## src/rtl/muldiv_unit.sv

```systemverilog
// rtl/muldiv_unit.sv - iterative 32-bit multiply/divide unit with HI/LO registers
// Define MULDIV_DIV_EN to build the DIV/DIVU datapath; otherwise only MULT/MULTU/MTHI/MTLO exist.
module muldiv_unit (
    input  logic        clk,
    input  logic        reset,
    input  logic        start,
    input  logic [2:0]  op,
    input  logic [31:0] busA,
    input  logic [31:0] busB,
    output logic        busy,
    output logic        done,
    output logic        div_zero,
    output logic [31:0] hi,
    output logic [31:0] lo
);

    localparam logic [2:0] OP_MTHI = 3'b100;
    localparam logic [2:0] OP_MTLO = 3'b101;

    typedef enum logic [1:0] {
        S_IDLE,
        S_RUN,
        S_FIX
    } state_t;

    state_t      r_state;
    state_t      w_next;
    logic [5:0]  r_cnt;
    logic [63:0] r_prod;
    logic [31:0] r_opa;
    logic [31:0] r_opb;
    logic [31:0] r_hi;
    logic [31:0] r_lo;
    logic        r_neg_res;
    logic        r_done;

    logic        w_idle;
    logic        w_op_signed;
    logic        w_op_mul;
    logic        w_op_div;
    logic        w_go;
    logic [31:0] w_mag_a;
    logic [31:0] w_mag_b;
    logic [32:0] w_mul_sum;
    logic [63:0] w_mul_next;
    logic [63:0] w_prod_signed;
    logic [63:0] w_step;
    logic [31:0] w_fix_hi;
    logic [31:0] w_fix_lo;

    assign w_idle      = (r_state == S_IDLE);
    assign w_op_signed = ~op[0];
    assign w_op_mul    = (op[2:1] == 2'b00);
    assign w_go        = start & w_idle & (w_op_mul | w_op_div);
    assign w_mag_a     = (w_op_signed && busA[31]) ? -busA : busA;
    assign w_mag_b     = (w_op_signed && busB[31]) ? -busB : busB;

    // Shift-add: r_prod holds {partial product, remaining multiplier bits}
    assign w_mul_sum     = {1'b0, r_prod[63:32]} + (r_prod[0] ? {1'b0, r_opa} : 33'd0);
    assign w_mul_next    = {w_mul_sum, r_prod[31:1]};
    assign w_prod_signed = r_neg_res ? -r_prod : r_prod;

`ifdef MULDIV_DIV_EN
    logic        r_is_div;
    logic        r_neg_rem;
    logic        r_dz;
    logic [32:0] w_div_shift;
    logic [32:0] w_div_diff;
    logic        w_div_ge;
    logic [63:0] w_div_next;
    logic        w_fix_dz;

    assign w_op_div = (op[2:1] == 2'b01);

    // Restoring division: r_prod holds {remainder, dividend bits shifting into quotient}
    assign w_div_shift = {r_prod[63:32], r_prod[31]};
    assign w_div_diff  = w_div_shift - {1'b0, r_opb};
    assign w_div_ge    = (w_div_shift >= {1'b0, r_opb});
    assign w_div_next  = w_div_ge ? {w_div_diff[31:0], r_prod[30:0], 1'b1}
                                  : {w_div_shift[31:0], r_prod[30:0], 1'b0};
    assign w_step      = r_is_div ? w_div_next : w_mul_next;

    always_comb begin
        w_fix_hi = w_prod_signed[63:32];
        w_fix_lo = w_prod_signed[31:0];
        w_fix_dz = 1'b0;
        if (r_is_div) begin
            if (r_opb == 32'd0) begin
                // Reconstruct the original dividend from magnitude and sign
                w_fix_hi = r_neg_rem ? -r_opa : r_opa;
                w_fix_lo = 32'hFFFF_FFFF;
                w_fix_dz = 1'b1;
            end else begin
                w_fix_hi = r_neg_rem ? -r_prod[63:32] : r_prod[63:32];
                w_fix_lo = r_neg_res ? -r_prod[31:0] : r_prod[31:0];
            end
        end
    end

    always_ff @(posedge clk or posedge reset) begin
        if (reset) begin
            r_is_div  <= 1'b0;
            r_neg_rem <= 1'b0;
            r_dz      <= 1'b0;
        end else begin
            r_dz <= 1'b0;
            if (w_go) begin
                r_is_div  <= w_op_div;
                r_neg_rem <= w_op_signed & busA[31];
            end
            if (r_state == S_FIX) begin
                r_dz <= w_fix_dz;
            end
        end
    end

    assign div_zero = r_dz;
`else
    assign w_op_div = 1'b0;
    assign w_step   = w_mul_next;
    assign w_fix_hi = w_prod_signed[63:32];
    assign w_fix_lo = w_prod_signed[31:0];
    assign div_zero = 1'b0;
`endif

    always_ff @(posedge clk or posedge reset) begin
        if (reset) begin
            r_state <= S_IDLE;
        end else begin
            r_state <= w_next;
        end
    end

    always_comb begin
        w_next = r_state;
        case (r_state)
            S_IDLE:  if (w_go) w_next = S_RUN;
            S_RUN:   if (r_cnt == 6'd31) w_next = S_FIX;
            S_FIX:   w_next = S_IDLE;
            default: w_next = S_IDLE;
        endcase
    end

    always_ff @(posedge clk or posedge reset) begin
        if (reset) begin
            r_cnt     <= 6'd0;
            r_prod    <= 64'd0;
            r_opa     <= 32'd0;
            r_opb     <= 32'd0;
            r_hi      <= 32'd0;
            r_lo      <= 32'd0;
            r_neg_res <= 1'b0;
            r_done    <= 1'b0;
        end else begin
            r_done <= 1'b0;
            case (r_state)
                S_IDLE: begin
                    if (w_go) begin
                        r_cnt     <= 6'd0;
                        r_opa     <= w_mag_a;
                        r_opb     <= w_mag_b;
                        r_neg_res <= w_op_signed & (busA[31] ^ busB[31]);
                        r_prod    <= w_op_mul ? {32'd0, w_mag_b} : {32'd0, w_mag_a};
                    end else if (start && op == OP_MTHI) begin
                        r_hi <= busA;
                    end else if (start && op == OP_MTLO) begin
                        r_lo <= busA;
                    end
                end
                S_RUN: begin
                    r_cnt  <= r_cnt + 6'd1;
                    r_prod <= w_step;
                end
                S_FIX: begin
                    r_hi   <= w_fix_hi;
                    r_lo   <= w_fix_lo;
                    r_done <= 1'b1;
                end
                default: ;
            endcase
        end
    end

    assign busy = (r_state != S_IDLE);
    assign done = r_done;
    assign hi   = r_hi;
    assign lo   = r_lo;

endmodule
```

## config.mk

```make
export PLATFORM = asap7
export DESIGN_NAME = muldiv_unit
export DESIGN_NICKNAME = d
export VERILOG_FILES = /design/src/rtl/muldiv_unit.sv
export SDC_FILE = /design/constraint.sdc
export NUM_CORES = 1
export LEC_CHECK = 0
export ABC_CLOCK_PERIOD_IN_PS = 390
export BUFFER_PORTS_ARGS = -buffer_cell BUFx2_ASAP7_75t_R
export CAP_MARGIN = 20
export CORE_ASPECT_RATIO = 0.9
export CORE_UTILIZATION = 30
export CORNER = BC
export CTS_CLUSTER_SIZE = 25
export DETAILED_ROUTE_END_ITERATION = 12
export PLACE_DENSITY = 0.56
export SETUP_SLACK_MARGIN = 30.0
export SLEW_MARGIN = 5
export SYNTH_ARGS = -nofsm -noshare
export SYNTH_HDL_FRONTEND = slang
export SYNTH_SLANG_ARGS = --single-unit
```

## constraint.sdc

```tcl
# times in ps, capacitances in fF
create_clock -name clk -period 390 [get_ports clk]
set_input_delay 78 -clock clk [delete_from_list [all_inputs] [get_ports clk]]
set_output_delay 78 -clock clk [all_outputs]
set_load 5 [all_outputs]
```

==> impl_metrics.yaml, run 1 <==
die:
  die_width_um: 29.7
  io_pins: 137
  start_util: 0.302
  core_area_sq_um: 687
  fp.dieH_um: 26.9
  die_area_sq_um: 800
  rows: 92
hold_path:
  hp-class: "primary input to async pin"
drt:
  drt_iter0_drc: 416
  wl_m4_um: 619
  wl_m3_um: 2780
  wl_per_cell_um: 2.95
  drc: 0
  drt_first_pass_iters: 4
  dr_total_vias: 16633
  wl_m2_um: 2530
  drtAntennaViolNets: 0
  routed_wirelength_um: 6070
  vias_per_cell: 8.09
final_layout:
  antennaDiodeCount: 0
  layout.nets: 1883
  final_layout_size_suffix_gt1_frac: 0.386
  syn2layout_area_growth_pct: 12.8
  fin_util: 0.341
  layout_common_cells: "DFFASRHQNx1, TIEHIx1, BUFx2, AO21x1, XNOR2x2"
timing:
  slew_headroom: 0.500
  drv_slew: 0
  fin_skew_ps: 6.45
  max_freq_ghz: 2.86
  setup_viol: 0
  finalCriticalPeriod_ps: 350
  grt_setup_unrepaired: "no"
  finalCritPeriodShare: 0.897
  setup-tns-final_ps: 0
  hold_viol_final: 0
  worstMarginPinSlew_ps: 160
logic_synthesis:
  syn-instance-count: 1570
  async_flop_share: 1.00
  ys_seq_area_frac: 0.311
  synth_area_per_cell_sq_um: 0.132
  ys.warnings.count: 1
  synthDistinctLibCells: 45
  yosys_most_used_dff: "DFFASRHQNx1"
  synth_seq_cells: 170
  syn_area_sq_um: 207
placed_design:
  dp.final_hpwl_um: 4640
  finalWeightedCongestion: 0.594
  io_buffer_count: 135
clocking:
  clock_tree.buffer_depth: 2
  ctsHoldBuffers: 0
  cts.sink_count: 170
  cts-root-buf: "BUFx8"
  clk_pin_slew_worst_paths_ps: 13
  htree_levels: 4
  cts_tree: "built"
  insertion_delay_ps: 63
  cts_made_buffers: 17
grt:
  grt-ovfl-total: 0
  grt_max_degree: 55
  grt_pass1_vias: 14211
  grt_pass1_wl_um: 8780
  grtUsageTotal: 0.0892
pwr:
  powerDensity_nw_per_um2: 28400
  p_leak_uw: 0.133
  max-vdd-ir-drop_mv: 7.30
flow_run:
  cap_violations: 0
worst_setup_path:
  worstPathArrival_ps: 396
  startpoint_type: "flip-flop"
  r2r-start: "r_prod[0]$_DFFE_PP0P_"
  ff2ff_path_depth: 11
  reg2reg_to: "r_prod[53]$_DFFE_PP0P_"
  crit_fanout: 49
  cp.required_ps: 436
  cp-end-kind: "flip-flop"
  worstSetupStartpoint: "r_prod[0]$_DFFE_PP0P_"
  ff2ff_setup_slack_ps: 40
  crit_type: "flip-flop to flip-flop"
outcome:
  status: "finished, final reports clean"
==> power breakdown <==
part | internal (uW) | total [uW] | switching [uW]
clock network | 448 | 763 | 315
registers | 1190 | 1740 | 550
logic | 2220 | 4130 | 1910
==> how the worst max path moves through the flow <==
stage,to,slack (ps)
floorplan,r_prod[53]$_DFFE_PP0P_,17
global placement,r_opa[31]$_DFFE_PP0P_,29
detailed placement,r_opa[31]$_DFFE_PP0P_,27
CTS,r_prod[53]$_DFFE_PP0P_,34
global route,r_prod[53]$_DFFE_PP0P_,33
finish,r_prod[53]$_DFFE_PP0P_,40
==> through the flow <==
step                hold slack (ps)  cells  area [sq um]  power, uW  setup slack, ps
global placement               45.1   2022           227       5830             29.1
global route                   26.7   2056           234       6830             33.4
finish                         26.4   2056           234       6630             40.0
CTS                            26.8   2054           234       6620             33.9
detailed placement             45.3   2022           227       5850             27.1
floorplan                      42.1   1739           216       5340             16.7
==> synthesized netlist by cell type, types with 3 or more instances <==
master / count / area [sq um]
XNOR2x2: 133 / 21.3
OR5x1: 5 / 0.583
AO221x1: 19 / 2.77
NAND2x1: 112 / 9.80
OA21x2: 86 / 8.78
OA211x2: 70 / 8.16
OA22x2: 11 / 1.60
XOR2x2: 36 / 5.77
AND4x1: 23 / 2.35
AO21x1: 135 / 11.8
INVx1: 118 / 5.16
AOI211x1: 6 / 1.05
AO32x1: 18 / 2.10
BUFx2: 119 / 8.68
MAJx2: 15 / 1.97
NOR2x1: 61 / 5.34
OR4x1: 25 / 2.55
OAI21x1: 37 / 4.32
AO211x2: 3 / 0.700
AND3x1: 74 / 6.47
BUFx3: 3 / 0.262
AOI21x1: 60 / 7.00
OR2x2: 67 / 5.86
AND2x2: 54 / 4.72
AND5x2: 3 / 0.875
OAI22x1: 21 / 3.06
OR3x1: 47 / 4.11
NOR3x1: 8 / 1.28
DFFASRHQNx1: 170 / 64.4
AND5x1: 12 / 1.40
==> timing repair <==
item	4_1_cts	5_1_grt
setup buffers	0	2
gates resized for setup	0	0
hold endpoints to repair	0	0
setup endpoints to repair	0	8
==> worst max-delay path, cell delays in order, from the launching register on <==
cell and delay [ps]:
DFFASRHQNx1 50, BUFx6f 26, BUFx6f 36, NOR2x1 19
XNOR2x2 31, NAND2x1 14, NOR2x1 14, AND2x2 18
AOI221x1 17, OAI21x1 22, XOR2x2 29, AO32x1 17
==> state kept, by name, indices dropped and copies added (netlist names) <==
register and cells:
r_prod 64, hi 32, lo 32, r_opa 32, r_cnt 6, r_state 2
done 1, r_neg_res 1
==> metal layers <==
metal | track usage | share of wire
M5 | 0.0171 | 0.022
M4 | 0.0260 | 0.10
M3 | 0.168 | 0.46
M2 | 0.226 | 0.42
M6 | 0 | 0.00082
M7 | 0 | 0
==> layout make-up <==
class / count / area (sq um)
Timing Repair Buffer: 177 / 14.0
Tap cell: 231 / 6.74
Fill cell: 3251 / 453
Clock inverter: 11 / 1.24
Inverter: 118 / 5.21
Multi-Input combinational cell: 1157 / 129
Tie cell: 171 / 7.48
Clock buffer: 21 / 5.90
Sequential cell: 170 / 64.4
==> cells by family after synthesis <==
logic type	count (synthesis)	synth area share
AND/OR/NAND/NOR	493	0.220
AO/OA/AOI/OAI	476	0.257
buffers and inverters	241	0.0686
XOR/XNOR	172	0.133
flip-flops	170	0.311
adder cells (fa/ha/maj)	16	0.0105
other	2	0.000422
Note: power is estimated with default switching activity, not from simulation.
==> run 2: changes to the inputs <==
GPL_TIMING_DRIVEN = 0   (was default)
==> run 2 against run 1 <==
Compared with the run above: largest power group unchanged; worst setup slack got worse by 29 ps; via count up 5.4%; combinational power grew 12%; critical endpoint unchanged; maximum frequency down 7.7%; count of clock-buffer cells in the layout fell by 1; largest cell class unchanged; worst hold slack worse by 0.48 ps; die area is the same.
==> impl_metrics.yaml, run 2 (synthesized netlist as in run 1, its figures left out) <==
outcome:
  status: "finished, final reports clean"
drt:
  drt_iter0_drc: 406
  drc: 0
  wl_per_cell_um: 3.16
  routed_wirelength_um: 6800
  drt_first_pass_iters: 4
  dr_total_vias: 17529
  vias_per_cell: 8.14
  drtAntennaViolNets: 0
final_layout:
  fin_util: 0.353
  layout_common_cells: "BUFx2, DFFASRHQNx1, TIEHIx1, AO21x1, XNOR2x2"
  multiInputGateArea_sq_um: 129
  regArea_sq_um: 64.4
  finalNonFillerCells: 2154
  antennaDiodeCount: 0
  final_layout_size_suffix_gt1_frac: 0.418
  top_register: "r_prod"
  layout.nets: 1982
  mostFrequentLayoutCell: "BUFx2"
  syn2layout_area_growth_pct: 16.8
  fillers: 3435
  largest_reg_flops: 64
die:
  start_util: 0.302
  die_width_um: 29.7
  fp.dieH_um: 26.9
  rows: 92
  core_area_sq_um: 687
  die_area_sq_um: 800
  io_pins: 137
grt:
  grtUsageTotal: 0.100
  grt_pass1_vias: 14692
  grt-ovfl-total: 0
  grt_pass1_wl_um: 9550
  grt_max_degree: 69
timing:
  finalCritPeriodShare: 0.972
  finalCriticalPeriod_ps: 379
  setup_viol: 0
  slew_headroom: 0.333
  max_freq_ghz: 2.64
  fin_skew_ps: 7.47
  worstMarginPinSlew_ps: 213
  grt_setup_unrepaired: "yes"
  hold_viol_final: 0
  drv_slew: 0
  setup_ws_ps: 10.9
clocking:
  clk_pin_slew_worst_paths_ps: 11
  clock_tree.buffer_depth: 2
  insertion_delay_ps: 66
  htree_levels: 4
  cts_tree: "built"
  cts.sink_count: 170
  cts-root-buf: "BUFx8"
  ctsHoldBuffers: 0
  cts_made_buffers: 17
placed_design:
  dp_cells: 2103
  place_ws_ps: -36.7
  finalWeightedCongestion: 0.606
  io_buffer_count: 131
  dp.final_hpwl_um: 5300
worst_setup_path:
  crit_type: "flip-flop to flip-flop"
  cp.required_ps: 437
  crit_fanout: 4
  worstPathArrival_ps: 426
  startpoint_type: "flip-flop"
  cp-end-kind: "flip-flop"
pwr:
  powerDensity_nw_per_um2: 28600
  max-vdd-ir-drop_mv: 6.51
  p_leak_uw: 0.139
hold_path:
  hp-class: "primary input to async pin"
flow_run:
  cap_violations: 0
run 2: cell count changes in the layout (fill, tap and decap cells not counted), sizes merged:
| cell | delta |
|---|---|
| BUF | +98 |
run 2: layer usage:
| layer | track usage | routed length (um) | vias to the layer above |
|---|---|---|---|
| M7 | 0 | 0 | - |
| M6 | 0 | 2 | 0 |
| M1 | - | - | 5964 |
| M5 | 0.0206 | 132 | 8 |
| M3 | 0.183 | 3020 | 1443 |
| M2 | 0.250 | 2700 | 9986 |
| M4 | 0.0401 | 940 | 128 |
run 2: power by group:
part	switching, uW	internal [uW]
logic	2240	2380
registers	336	1190
clock network	316	458
run 2: worst paths after layout:
check                      slack (ps)                   start  depth (start not counted)                endpoint
min in group clk                   37                busB[19]                          3  r_prod[19]$_DFFE_PP0P_
setup reg to reg                   11   r_prod[0]$_DFFE_PP0P_                         17  r_prod[53]$_DFFE_PP0P_
max in group asynchronous         243                   reset                          3  r_prod[58]$_DFFE_PP0P_
hold / removal                     26                   reset                          2      lo[11]$_DFFE_PP0P_
setup / recovery                   11   r_prod[0]$_DFFE_PP0P_                         17  r_prod[53]$_DFFE_PP0P_
hold reg to reg                    48  r_prod[14]$_DFFE_PP0P_                          1  r_prod[14]$_DFFE_PP0P_
run 2: metrics by stage:
stage	power, uW	setup TNS, ps	instance area [sq um]	hold slack (ps)
after floorplan	5340	0	216	42.1
after global placement	6000	-241	232	46.0
after detailed placement	6010	-221	233	46.4
after CTS	6870	0	242	29.3
after global routing	7120	0	242	25.5
final	6920	0	242	26.0
run 2: timing repair:
item | in CTS | in global routing
setup buffers | 15 | 5
hold endpoints to repair | 0 | 0
setup endpoints to repair | 14 | 13
pin swaps | 16 | 8
gates resized for setup | 7 | 2
run 2: final cells by class:
class / instances / share of cell area
sequential: 170 / 0.266
clock buffer: 20 / 0.0246
clock inverter: 11 / 0.00512
timing repair buffer: 153 / 0.0496
multi-input combinational: 1157 / 0.533
tie: 171 / 0.0309
tap: 231 / 0.0278
inverter: 118 / 0.0216
buffer: 123 / 0.0415
run 2: critical path, cell delays in order, from the launching register on:
cell,delay [ps]
DFFASRHQNx1,47
BUFx6f,18
BUFx12f,13
BUFx12f,12
BUFx12f,13
BUFx12f,12
OR3x1,25
INVx2,9
FAx1,24
OR2x2,23
MAJx2,19
OA21x2,19
OAI21x1,17
AND3x4,26
NAND2x2,8
OAI21x1,19
XOR2x2,29
AO32x1,17
==> run 3: changes to the inputs <==
CORE_UTILIZATION = 50   (was 30)
PLACE_DENSITY = 0.8   (was 0.56)
==> run 3 against run 2 <==
Compared with the run above: wire length shrank 11%; sequential cell count is the same; critical path depth unchanged; highest routed layer unchanged; cell count shrank 4.3%; clock skew fell by 0.72 ps; critical path type unchanged; clock power is 1% higher.
==> impl_metrics.yaml, run 3 (synthesized netlist as in run 1, its figures left out) <==
outcome:
  status: "finished, final reports clean"
timing:
  finalCriticalPeriod_ps: 375
  setup_ws_ps: 15.5
  slew_headroom: 0.565
  hold_viol_final: 0
  fin_skew_ps: 6.75
  setup_viol: 0
  max_freq_ghz: 2.67
  worstMarginPinSlew_ps: 139
  grt_setup_unrepaired: "yes"
  finalCritPeriodShare: 0.960
  drv_slew: 0
drt:
  drtAntennaViolNets: 0
  drt_iter0_drc: 567
  routed_wirelength_um: 6050
  wl_per_cell_um: 2.93
  drt_first_pass_iters: 4
  dr_total_vias: 17507
  drc: 0
  vias_per_cell: 8.49
worst_setup_path:
  max_stage_delay_ps: 48
  crit_fanout: 4
  cp-end-kind: "flip-flop"
  cp.required_ps: 435
  crit_type: "flip-flop to flip-flop"
  cp_common_cell: "BUFx12f"
  startpoint_type: "flip-flop"
  slowest_stage: "DFFASRHQNx1"
  worstPathArrival_ps: 419
  crit_chain: "BUFx6f, BUFx12f, BUFx12f, BUFx12f, BUFx12f, OR3x1, INVx2, FAx1, OR2x2, MAJx2, OA21x2, OAI21x1, AND3x4, NAND2x2, OAI21x1, XOR2x2, AO32x1"
pwr:
  p_leak_uw: 0.139
  max-vdd-ir-drop_mv: 10.5
  p_total_uw: 6890
  powerDensity_nw_per_um2: 28700
placed_design:
  place_area_sq_um: 230
  io_buffer_count: 131
  dp.final_hpwl_um: 4620
  dp_cells: 2014
  finalWeightedCongestion: 0.649
  place_ws_ps: -27.6
final_layout:
  syn2layout_area_growth_pct: 15.7
  antennaDiodeCount: 0
  fillers: 2072
  layout_common_cells: "BUFx2, DFFASRHQNx1, TIEHIx1, AO21x1, XNOR2x2"
  fin_util: 0.584
  regArea_sq_um: 64.4
  multiInputGateArea_sq_um: 129
  top_register: "r_prod"
  mostFrequentLayoutCell: "BUFx2"
  final_layout_size_suffix_gt1_frac: 0.416
  finalNonFillerCells: 2062
  design_area_sq_um: 240
  largest_reg_flops: 64
  layout.nets: 1978
grt:
  grt-ovfl-total: 0
  grtUsagem4: 0.0716
  grt-busiest-layer: "M2"
  grt_use_m2: 0.339
  grt_max_degree: 67
  grt_pass1_wl_um: 8870
  grtUsageTotal: 0.144
  m3_usage: 0.270
  grt_pass1_vias: 15197
die:
  die_area_sq_um: 500
  rows: 71
  die_width_um: 23.5
  core_area_sq_um: 411
  io_pins: 137
  start_util: 0.505
  fp.dieH_um: 21.3
clocking:
  cts.sink_count: 170
  clock_tree.buffer_depth: 2
  clk_pin_slew_worst_paths_ps: 12
  cts-root-buf: "BUFx8"
  htree_levels: 4
  ctsHoldBuffers: 0
  insertion_delay_ps: 63
  cts_made_buffers: 17
  cts_tree: "built"
hold_path:
  hp-class: "primary input to async pin"
flow_run:
  cap_violations: 0
## run 3: worst paths after layout
| kind | start | slack, ps | cells past startpoint | endpoint |
|---|---|---|---|---|
| setup / recovery | r_prod[0]$_DFFE_PP0P_ | 15 | 17 | r_prod[53]$_DFFE_PP0P_ |
| max in group asynchronous | reset | 228 | 4 | r_prod[60]$_DFFE_PP0P_ |
| hold / removal | reset | 26 | 2 | done$_DFF_PP0_ |
| setup reg to reg | r_prod[0]$_DFFE_PP0P_ | 15 | 17 | r_prod[53]$_DFFE_PP0P_ |
| min in group clk | op[0] | 38 | 3 | r_neg_res$_DFFE_PP0P_ |
| hold reg to reg | r_prod[6]$_DFFE_PP0P_ | 46 | 1 | r_prod[6]$_DFFE_PP0P_ |
## run 3: area by class of cell
type | count | area share
multi-input combinational | 1157 | 0.538
sequential | 170 | 0.269
timing repair buffer | 149 | 0.0486
buffer | 123 | 0.0419
tie | 171 | 0.0312
clock buffer | 20 | 0.0248
inverter | 118 | 0.0218
tap | 142 | 0.0173
clock inverter | 12 | 0.00839
## run 3: power breakdown
| part | leakage [uW] | internal (uW) | switching (uW) | total (uW) |
|---|---|---|---|---|
| clock | 0.00694 | 461 | 324 | 785 |
| combinational | 0.112 | 2360 | 2210 | 4580 |
| sequential | 0.0202 | 1190 | 337 | 1520 |
## run 3: critical path, delay by kind of cell (launching register included)
family	cells	cell delay, ps
flops	1	48
fa+ha+maj	2	42
xor+xnor	1	28
simple gates	4	81
buf+inv	6	77
compound gates	4	72
## run 3: stage by stage
step | hold slack [ps] | TNS, ps
6_report | 26.2 | 0
5_1_grt | 25.8 | 0
4_1_cts | 28.9 | 0
3_5_place_dp | 45.5 | -148
3_3_place_gp | 44.7 | -138
2_1_floorplan | 42.1 | 0
## run 3: timing repair
item | CTS | global route
pin swaps | 14 | 11
setup endpoints to repair | 14 | 11
setup buffers | 13 | 3
resized for setup | 5 | 2
## run 3: per-layer routing
metal,wire (um),vias up
M6,13,0
M5,157,11
M7,0,-
M3,2750,1904
M2,1920,9451
M1,-,5956
M4,1210,185
